### config.mk
export PLATFORM = ihp-sg13g2
export DESIGN_NAME = flow_update
export DESIGN_NICKNAME = d
export VERILOG_FILES = /design/src/rtl/flow_update_pkg.sv /design/src/rtl/flow_word_update.sv /design/src/rtl/flow_update.sv
export SDC_FILE = /design/constraint.sdc
export NUM_CORES = 1
export LEC_CHECK = 0
export CORE_UTILIZATION = 40
export DETAILED_ROUTE_END_ITERATION = 7
export DONT_BUFFER_PORTS = 1
export GPL_ROUTABILITY_DRIVEN = 0
export HOLD_SLACK_MARGIN = 0.02
export PLACE_DENSITY_LB_ADDON = 0.08
export SETUP_SLACK_MARGIN = 0.05
export SYNTH_ARGS = -nofsm -noshare
export SYNTH_HDL_FRONTEND = slang
export SYNTH_SLANG_ARGS = --single-unit
export TNS_END_PERCENT = 30
### constraint.sdc
create_clock -name clk -period 1.9 [get_ports clk]
set_input_delay 0.38 -clock clk [delete_from_list [all_inputs] [get_ports clk]]
set_output_delay 0.38 -clock clk [all_outputs]
set_load 0.02 [all_outputs]
### src/rtl/flow_update_pkg.sv
// Shared traffic parameters and types for the flow-statistics update path.
// The pkt/byte counter widths must sum to no more than the flow-RAM word width.
package flow_update_pkg;

    localparam int FLOW_RAM_ADDR_WIDTH = 10;
    localparam int FLOW_RAM_WORD_WIDTH = 64;
    localparam int FLOW_PKT_CNT_WIDTH  = 8;
    localparam int FLOW_BYTE_CNT_WIDTH = 24;

    typedef enum logic [1:0] {
        S_IDLE  = 2'd0,
        S_READ  = 2'd1,
        S_WAIT  = 2'd2,
        S_WRITE = 2'd3
    } flow_state_e;

endpackage : flow_update_pkg

### src/rtl/flow_word_update.sv
// Combinational saturating update of one flow word: packet count +1 and
// byte count +pkt_size, both clamped at all-ones; upper bits pass through.
module flow_word_update
    import flow_update_pkg::*;
#(
    parameter int PKT_SIZE_WIDTH = 16
) (
    input  logic [FLOW_RAM_WORD_WIDTH-1:0] cur_word_i,
    input  logic [PKT_SIZE_WIDTH-1:0]      pkt_size_i,
    output logic [FLOW_RAM_WORD_WIDTH-1:0] new_word_o
);

    localparam int P     = FLOW_PKT_CNT_WIDTH;
    localparam int B     = FLOW_BYTE_CNT_WIDTH;
    localparam int SUM_W = ((PKT_SIZE_WIDTH > B) ? PKT_SIZE_WIDTH : B) + 1;

    logic [P-1:0]     pkt_cnt;
    logic [P-1:0]     pkt_cnt_nxt;
    logic [B-1:0]     byte_cnt;
    logic [B-1:0]     byte_cnt_nxt;
    logic [SUM_W-1:0] byte_sum;

    assign pkt_cnt  = cur_word_i[P-1:0];
    assign byte_cnt = cur_word_i[P+B-1:P];

    assign pkt_cnt_nxt = (&pkt_cnt) ? pkt_cnt : pkt_cnt + P'(1);

    // The sum is one bit wider than either operand, so any carry past the
    // byte field shows up in the top bits and forces saturation.
    assign byte_sum     = SUM_W'(byte_cnt) + SUM_W'(pkt_size_i);
    assign byte_cnt_nxt = (|byte_sum[SUM_W-1:B]) ? {B{1'b1}} : byte_sum[B-1:0];

    always_comb begin
        new_word_o              = cur_word_i;
        new_word_o[P-1:0]       = pkt_cnt_nxt;
        new_word_o[P+B-1:P]     = byte_cnt_nxt;
    end

endmodule : flow_word_update

### src/rtl/flow_update.sv
// Read-modify-write of per-flow packet/byte counters in an external flow RAM.
// One descriptor in flight at a time, so consecutive packets always see prior writes.
module flow_update
    import flow_update_pkg::*;
#(
    parameter int PKT_SIZE_WIDTH = 16
) (
    input  logic                           clk,
    input  logic                           reset,

    input  logic                           pkt_valid,
    output logic                           pkt_ready,
    input  logic [FLOW_RAM_ADDR_WIDTH-1:0] pkt_flow_addr,
    input  logic [PKT_SIZE_WIDTH-1:0]      pkt_size,

    input  logic                           read_ready,
    output logic                           read_en,
    output logic [FLOW_RAM_ADDR_WIDTH-1:0] read_addr,
    input  logic [FLOW_RAM_WORD_WIDTH-1:0] read_data,
    input  logic                           read_data_new,

    input  logic                           write_ready,
    output logic                           write_en,
    output logic [FLOW_RAM_ADDR_WIDTH-1:0] write_addr,
    output logic [FLOW_RAM_WORD_WIDTH-1:0] write_data,

    output logic                           flow_out_valid,
    output logic [FLOW_RAM_WORD_WIDTH-1:0] flow_out_data
);

    flow_state_e                    state_q, state_d;
    logic [FLOW_RAM_ADDR_WIDTH-1:0] addr_q, addr_d;
    logic [PKT_SIZE_WIDTH-1:0]      size_q, size_d;
    logic [FLOW_RAM_WORD_WIDTH-1:0] word_q, word_d;
    logic [FLOW_RAM_WORD_WIDTH-1:0] upd_word;

    flow_word_update #(
        .PKT_SIZE_WIDTH(PKT_SIZE_WIDTH)
    ) u_word_update (
        .cur_word_i(read_data),
        .pkt_size_i(size_q),
        .new_word_o(upd_word)
    );

    // NOTE: state registers use non-blocking assignments so every flop
    // samples the pre-edge value of every other flop.
    always_ff @(posedge clk) begin
        if (reset) begin
            state_q <= S_IDLE;
            addr_q  <= '0;
            size_q  <= '0;
            word_q  <= '0;
        end else begin
            state_q <= state_d;
            addr_q  <= addr_d;
            size_q  <= size_d;
            word_q  <= word_d;
        end
    end

    // NOTE: every output of this block is assigned a default first so no
    // path through the case leaves a signal unassigned (no latches).
    always_comb begin
        state_d   = state_q;
        addr_d    = addr_q;
        size_d    = size_q;
        word_d    = word_q;
        pkt_ready = 1'b0;
        read_en   = 1'b0;
        write_en  = 1'b0;

        case (state_q)
            S_IDLE: begin
                pkt_ready = 1'b1;
                if (pkt_valid) begin
                    addr_d  = pkt_flow_addr;
                    size_d  = pkt_size;
                    state_d = S_READ;
                end
            end
            S_READ: begin
                read_en = read_ready;
                if (read_ready) begin
                    state_d = S_WAIT;
                end
            end
            S_WAIT: begin
                if (read_data_new) begin
                    word_d  = upd_word;
                    state_d = S_WRITE;
                end
            end
            S_WRITE: begin
                write_en = write_ready;
                if (write_ready) begin
                    state_d = S_IDLE;
                end
            end
            default: state_d = S_IDLE;
        endcase

        // NOTE: reset is synchronous, so the registers only clear at the next
        // edge; outputs are forced quiet combinationally for the whole time
        // reset is high, including the very first cycle.
        if (reset) begin
            pkt_ready = 1'b0;
            read_en   = 1'b0;
            write_en  = 1'b0;
        end
    end

    assign read_addr      = reset ? '0 : addr_q;
    assign write_addr     = reset ? '0 : addr_q;
    assign write_data     = reset ? '0 : word_q;
    assign flow_out_valid = write_en;
    assign flow_out_data  = write_data;

endmodule : flow_update

[Word level (Yosys, flattened, before mapping)]
Index checks and enable logic that the tools add are counted.
Operators by class
  multiplexer cells: 15
  reductions and logical operators: 5
  equality and inequality tests: 7
  add/subtract/negate cells: 2
Operators by type and width (number)
  $mux W64: 1
  $add A24 B16 Y25: 1
  $mux W24: 1
  $mux W10: 1
  $add A8 B1 Y8 const B: 1
  $mux W2: 4
  $mux W8: 1
  $ne A2 B2 Y1 const B: 4
  $pmux W2 S4: 1
  $reduce_and A8 Y1: 1
  $mux W1: 6
  $eq A2 B2 Y1 const B: 2
  $reduce_and A2 Y1: 2
  $reduce_and A4 Y1: 1
  $eq A2 B1 Y1 const B: 1
  $logic_not A2 Y1: 1
Word-level totals
  output and inout bits: 152
  word-level logic and storage cells: 33
  input port bits: 96
  register bits: 92

[Logic depth before layout (Yosys ltp)]
Gate-level depths: netlist of run 1.
  word-level depth: 3
  mapped depth: 11
  gate-level depth less buffers: 8

[Modules after synthesis]
From an unflattened synthesis of run 1, not the netlist that was laid out.
Unflattened totals
  cells, all modules: 804
  area total of the unflattened synthesis: 11702.8 um2
Modules (own cells, without submodules)
  flow_update: cells each 560, sequential area each 4507.0 um2, instances 1, area each 9251.6 um2
  flow_word_update: cells each 244, sequential area each 0.0 um2, instances 1, area each 2451.2 um2

[Worst setup path after synthesis of run 1]
OpenSTA, ideal clock, no wires.
  path kind: input to register
  from: input read_data[19]
  to: register word_q[27]
  path slack: 193 ps
  arrival: 1569 ps
  stages on the path: 10
  setup time: 138 ps
  path buffers: 2
  required time: 1762 ps
  cells stage by stage: xor2_1 > and2_1 > nand3_1 > a221oi_1 > o21ai_1 > o21ai_1 > buf_4 > buf_4 > nand3_1 > a221oi_1
On the way
  word-level cells in the longest chain between the ends: 2
RTL lines
  start: declaration: RTL line flow_update.sv:19  | input logic [FLOW_RAM_WORD_WIDTH-1:0] read_data,
  $add A24 B16 Y25: RTL line flow_word_update.sv:30  | assign byte_sum = SUM_W'(byte_cnt) + SUM_W'(pkt_size_i);
  $mux W24: RTL line flow_word_update.sv:31  | assign byte_cnt_nxt = (|byte_sum[SUM_W-1:B]) ? {B{1'b1}} : byte_sum[B-1:0];
  end signal: assignment: RTL line flow_update.sv:57  | word_q <= word_d;
  end: declaration: RTL line flow_update.sv:34  | logic [FLOW_RAM_WORD_WIDTH-1:0] word_q, word_d;
No other way between the ends.
A chain may end at the register's enable or synchronous reset.

[Worst setup path in the final report of run 1]
  from: register size_q[8]
  to: register word_q[27]
On the way
  word-level cells in the longest chain between the ends: 2
RTL lines
  start: declaration: RTL line flow_update.sv:33  | logic [PKT_SIZE_WIDTH-1:0] size_q, size_d;
  start signal: assignment: RTL line flow_update.sv:56  | size_q <= size_d;
  $add A24 B16 Y25: RTL line flow_word_update.sv:30
  $mux W24: RTL line flow_word_update.sv:31
No other way between the ends.

==> impl_metrics.toml, run 1 <==
[status]
status = "complete, but fails checks"
violations = "fanout limit"

[drt]
first_iter_violations = 255
drt_pass1_iterations = 4
wl_per_cell_um = 26.5
postRouteAntennaNets = 0
wl_um = 20300
vias_per_cell = 5.63
route.detailed.drc = 0
vias = 4311

[synth]
synth_cells = 735
yosys.area.top_type = "dfrbpq_1"
synth_top_area_share_pct = 45.1
synth_seq_cells = 92
syn_area_per_cell_um2 = 13.6
ys.flop_type = "dfrbpq_1"
synthesis.area_um2 = 9990
synth_cell_types = 30
synth_seq_area_share_pct = 45.1
yosys_warnings = 1
synthTopCellsByArea = "dfrbpq_1 45%, buf_1 8.6%, a22oi_1 6.4%, nand2_1 5.7%, nand2b_1 5.5%"

[sta]
fin_skew_ns = 0.00287
final.setup.tns_ns = 0
final-setup-viol-count = 0
hold_violations = 0
finalCritPeriodShare_pct = 86.5
fanout_violations = 1
period_minus_slack_ns = 1.64
finalMaxSlewViolations = 0
maxSlewHeadroom_pct = 81.5
fmax_mhz = 609
tightest_slew_ns = 0.465
rsz0062_at_grt = "false"

[die]
tap_cells = 0
io_pins = 248
core_um2 = 24400
dieArea_um2 = 37300
start_util_pct = 40.9
die_w_um = 193
rows = 41
die_y_um = 193

[setup_path]
slowest_delay_ns = 0.22
cp-end-kind = "flop"
cp_cell_sequence = "a22oi_1, o21ai_1, nand3_1, a221oi_1, o21ai_1, o21ai_1, buf_2, buf_2, and4_1, a221oi_1"
criticalPathCategory = "flop to flop"
crit_buf_inv = 2
required_ns = 2.07
cpMaxStageDelayCell = "dfrbpq_1"
worstPathMaxFanout = 8
crit_top_cell = "o21ai_1"
cp.arrival_ns = 1.81
cp-start-kind = "flop"
cp_top_family = "compound AO/OA/AOI/OAI gates"

[power_and_ir_drop]
leakage_nw = 888
powerDensity_nw_per_um2 = 465
ir_drop_uv = 6160

[placed_design]
placedCellCount = 744
hpwl_um = 16000
port_buffers = 0

[global_routing]
grt.total_usage_pct = 7.27
antenna_found_initial = 0
grt_overflow = 0
grt_pass1_vias = 4424
grt_max_degree = 113
grt_pass1_wl_um = 30200

[cts]
clock_path_buffers = 2
clk_transition_reported_paths_ns = 0.03
cts_tree = "done"
cts.sinks = 92
clk_latency_ns = 0.30
ctsHtreeMaxLevel = 4
cts_buffers = 17
cts-root-buf = "buf_8"
cts-hold-fix-buffers = 0

[layout]
syn_to_final_growth_pct = 8.25
layout.nets = 860
drive_gt1_share_pct = 3.39
stdcell_count = 766
final_common_cell = "inv_1"
insertedDiodeCount = 0
final_cell_mix = "101 x inv_1, 92 x dfrbpq_1, 92 x tiehi, 79 x nand2_1, 60 x nand2b_1"

[job]
max_cap_violations = 0

[min_path]
min_path_type = "input port to flop"
registers in the layout (all words and copies together) (netlist names):
signal	flops
word_q	64
size_q	16
addr_q	10
state_q	2
stage by stage:
stage / cell area (µm²) / utilization, % / power, mW / hold slack (ns) / worst slack [ns]
2_1_floorplan: 10600 / - / 3.14 / 0.271 / 0.193
3_3_place_gp: 10000 / 41.1 / 3.18 / 0.284 / 0.0733
3_5_place_dp: 10000 / 41.1 / 3.18 / 0.290 / 0.0390
4_1_cts: 10800 / 44.3 / 5.08 / 0.138 / 0.181
5_1_grt: 10800 / 44.3 / 5.22 / 0.130 / 0.0988
6_report: 10800 / 44.3 / 5.03 / 0.140 / 0.257
area by class of cell:
cell class	instances	area [µm²]
fill	1539	13600
tie	92	668
inverter	97	528
sequential	92	4510
clock inverter	4	21.8
multi-input combinational	424	4040
clock buffer	17	749
timing repair buffer	40	301
worst reg2reg max path, stage delays in order (launching register included):
cell and delay [ns]:
dfrbpq_1 0.22, a22oi_1 0.09, o21ai_1 0.15, nand3_1 0.11
a221oi_1 0.19, o21ai_1 0.12, o21ai_1 0.12, buf_2 0.12
buf_2 0.12, and4_1 0.19, a221oi_1 0.08
synthesized netlist by cell type, types with 4 or more instances:
library cell and count:
and4_1 4, dfrbpq_1 92, nor3_1 11, nand2_1 79, inv_1 97, and2_1 11, buf_1 118, o21ai_1 17
xor2_1 10, nand3_1 11, or2_1 9, a21o_1 8, nand4_1 4, nor2b_1 20, a221oi_1 8, nor2_1 42
a21oi_1 40, nand2b_1 60, xnor2_1 18, a22oi_1 59
final timing paths:
| check | depth (start not counted) | endpoint | slack, ns | from |
|---|---|---|---|---|
| max | 10 | word_q[27]$_SDFFE_PP0P_ | 0.26 | size_q[8]$_SDFFE_PP0P_ |
| min | 1 | size_q[0]$_SDFFE_PP0P_ | 0.14 | reset |
| max reg2reg | 10 | word_q[27]$_SDFFE_PP0P_ | 0.26 | size_q[8]$_SDFFE_PP0P_ |
| min reg2reg | 2 | word_q[50]$_SDFFE_PP0P_ | 0.29 | word_q[50]$_SDFFE_PP0P_ |
metal layers:
metal / track usage [%] / share of wire, % / vias up / wire, µm
Metal2: 18.2 / 54 / 1926 / 10900
Metal3: 11.5 / 44 / 61 / 8970
Metal4: 0.0240 / 1.7 / 2 / 351
Metal5: 0 / 0.035 / - / 7
Metal1: - / - / 2322 / -
repair_timing:
action                                 CTS  global route
setup buffers                            0             1
resized for setup                        0             1
endpoints found under the hold margin    0             0
setup endpoints to repair                0             6
power breakdown:
group | internal, mW | switching [mW] | total, mW
clock network | 1.27 | 0.600 | 1.87
registers | 2.74 | 0.0341 | 2.78
logic | 0.143 | 0.239 | 0.382
total | 4.15 | 0.873 | 5.03
kinds of logic after synthesis:
family          share of synthesized area, %
mux                                    0.182
buf+inv                                 14.4
other cells                           0.0727
flops                                   45.1
simple gates                            22.1
xor+xnor                                4.07
compound gates                          14.1
Power figures use the tool's default switching activity.
==> inputs of run 2 (changes only) <==
- REMOVE_ABC_BUFFERS: not set -> 1
==> impl_metrics.toml, run 2 (synthesis gave the netlist of run 1 again) <==
[status]
status = "complete, but fails checks"
violations = "fanout limit"

[power_and_ir_drop]
leakage_nw = 890
seqPwrFrac_pct = 55.2
intPower_mw = 4.15
comb_power_share_pct = 7.6
p_clk_share_pct = 37.2
powerDensity_nw_per_um2 = 464
switchingPower_mw = 0.872
finalPower_mw = 5.03
ir_drop_uv = 7820
swShare_pct = 17.4

[drt]
wl_per_cell_um = 26.0
drt_pass1_iterations = 4
wl_um = 20000
vias = 4270
first_iter_violations = 135
route.detailed.drc = 0
postRouteAntennaNets = 0
vias_per_cell = 5.55

[die]
rows = 41
tap_cells = 0
core_um2 = 24400
dieArea_um2 = 37300
io_pins = 248
die_y_um = 193
die_w_um = 193
start_util_pct = 40.9

[cts]
ctsHtreeMaxLevel = 4
clk_latency_ns = 0.30
clk_transition_reported_paths_ns = 0.03
cts-root-buf = "buf_8"
cts_buffers = 17
clock_path_buffers = 2
cts.sinks = 92
cts_tree = "done"

[layout]
reg_top3 = "word_q: 64 flops, size_q: 16 flops, addr_q: 10 flops"
stdcell_count = 769
layout.nets = 863
insertedDiodeCount = 0
largest_reg_flops = 64
drive_gt1_share_pct = 3.12
final_common_cell = "inv_1"
regMostFlops = "word_q"
final_area_um2 = 10800
final_cell_mix = "101 x inv_1, 92 x dfrbpq_1, 92 x tiehi, 79 x nand2_1, 60 x nand2b_1"
syn_to_final_growth_pct = 8.43

[setup_path]
cp-start-kind = "flop"
cp_cell_sequence = "a22oi_1, o21ai_1, nand3_1, a221oi_1, o21ai_1, o21ai_1, buf_2, buf_1, nand3_1, a221oi_1"
cp_top_family = "compound AO/OA/AOI/OAI gates"
rr_startpoint = "size_q[7]$_SDFFE_PP0P_"
cp-end-kind = "flop"
crit_top_cell = "o21ai_1"
critPathLaunch = "size_q[7]$_SDFFE_PP0P_"
slowest_delay_ns = 0.24
cp.arrival_ns = 1.80
crit_buf_inv = 2
required_ns = 2.06
worstPathMaxFanout = 8
criticalPathCategory = "flop to flop"
cpMaxStageDelayCell = "dfrbpq_1"

[sta]
rsz0062_at_grt = "true"
fmax_mhz = 610
period_minus_slack_ns = 1.64
fanout_violations = 1
tightest_slew_ns = 0.437
fin_skew_ns = 0.0102
finalMaxSlewViolations = 0
fin_ws_ns = 0.260
finalCritPeriodShare_pct = 86.3
hold_violations = 0
maxSlewHeadroom_pct = 82.6
final-setup-viol-count = 0

[placed_design]
dp_slack_ns = 0.0521
port_buffers = 0
placedCellCount = 747
hpwl_um = 15800
dpl_cell_area_um2 = 10100

[global_routing]
grt_pass1_vias = 4474
grt_overflow = 0
grt.total_usage_pct = 7.25
grt_max_degree = 113
grt_pass1_wl_um = 30300
antenna_found_initial = 0

[min_path]
min_from = "reset"
min_path_type = "input port to flop"

[job]
max_cap_violations = 0
[run 2: power groups by stage]
stage	clock [mW]	sequential [mW]	combinational [mW]
final	1.87	2.78	0.382
after CTS	1.91	2.78	0.383
after floorplan	0	2.79	0.303
after detailed placement	0	2.80	0.381
after global routing	1.99	2.78	0.433
after global placement	0	2.80	0.376
[run 2: cell type report]
| class | instances | area, µm² |
|---|---|---|
| clock inverter | 4 | 21.8 |
| sequential | 92 | 4510 |
| fill | 1527 | 13600 |
| multi-input combinational | 424 | 4040 |
| inverter | 97 | 528 |
| tie | 92 | 668 |
| timing repair buffer | 43 | 319 |
| clock buffer | 17 | 749 |
[run 2: final timing paths]
path	end	slack [ns]	cells after the start
max reg2reg	word_q[27]$_SDFFE_PP0P_	0.26	10
min reg2reg	addr_q[9]$_SDFFE_PP0P_	0.29	2
min	size_q[12]$_SDFFE_PP0P_	0.14	1
max	word_q[27]$_SDFFE_PP0P_	0.26	10
[run 2: metal layers]
metal | vias up | global-route usage, % | wire, µm
Metal1 | 2329 | - | -
Metal2 | 1889 | 17.7 | 10500
Metal3 | 52 | 11.8 | 9260
Metal4 | 0 | 0.0480 | 219
Metal5 | - | 0 | 0
[run 2: worst reg2reg max path, stage delays in order, from the launching register on]
cell and delay (ns):
dfrbpq_1 0.24, a22oi_1 0.08, o21ai_1 0.16, nand3_1 0.11, a221oi_1 0.19, o21ai_1 0.12, o21ai_1 0.14, buf_2 0.14
buf_1 0.10, nand3_1 0.09, a221oi_1 0.14
[run 2: stage by stage]
step,setup TNS (ns),util [%],hold WS [ns]
after global routing,0,44.4,0.119
after CTS,0,44.3,0.125
after floorplan,-8.59,-,0.264
final,0,44.4,0.140
after global placement,0,41.2,0.283
after detailed placement,0,41.2,0.290
[run 2: what timing repair did]
action                                  4_1_cts  5_1_grt
endpoints found under the setup margin        0        7
hold buffers                                  0        0
setup buffers                                 0        1
resized for setup                             0        1
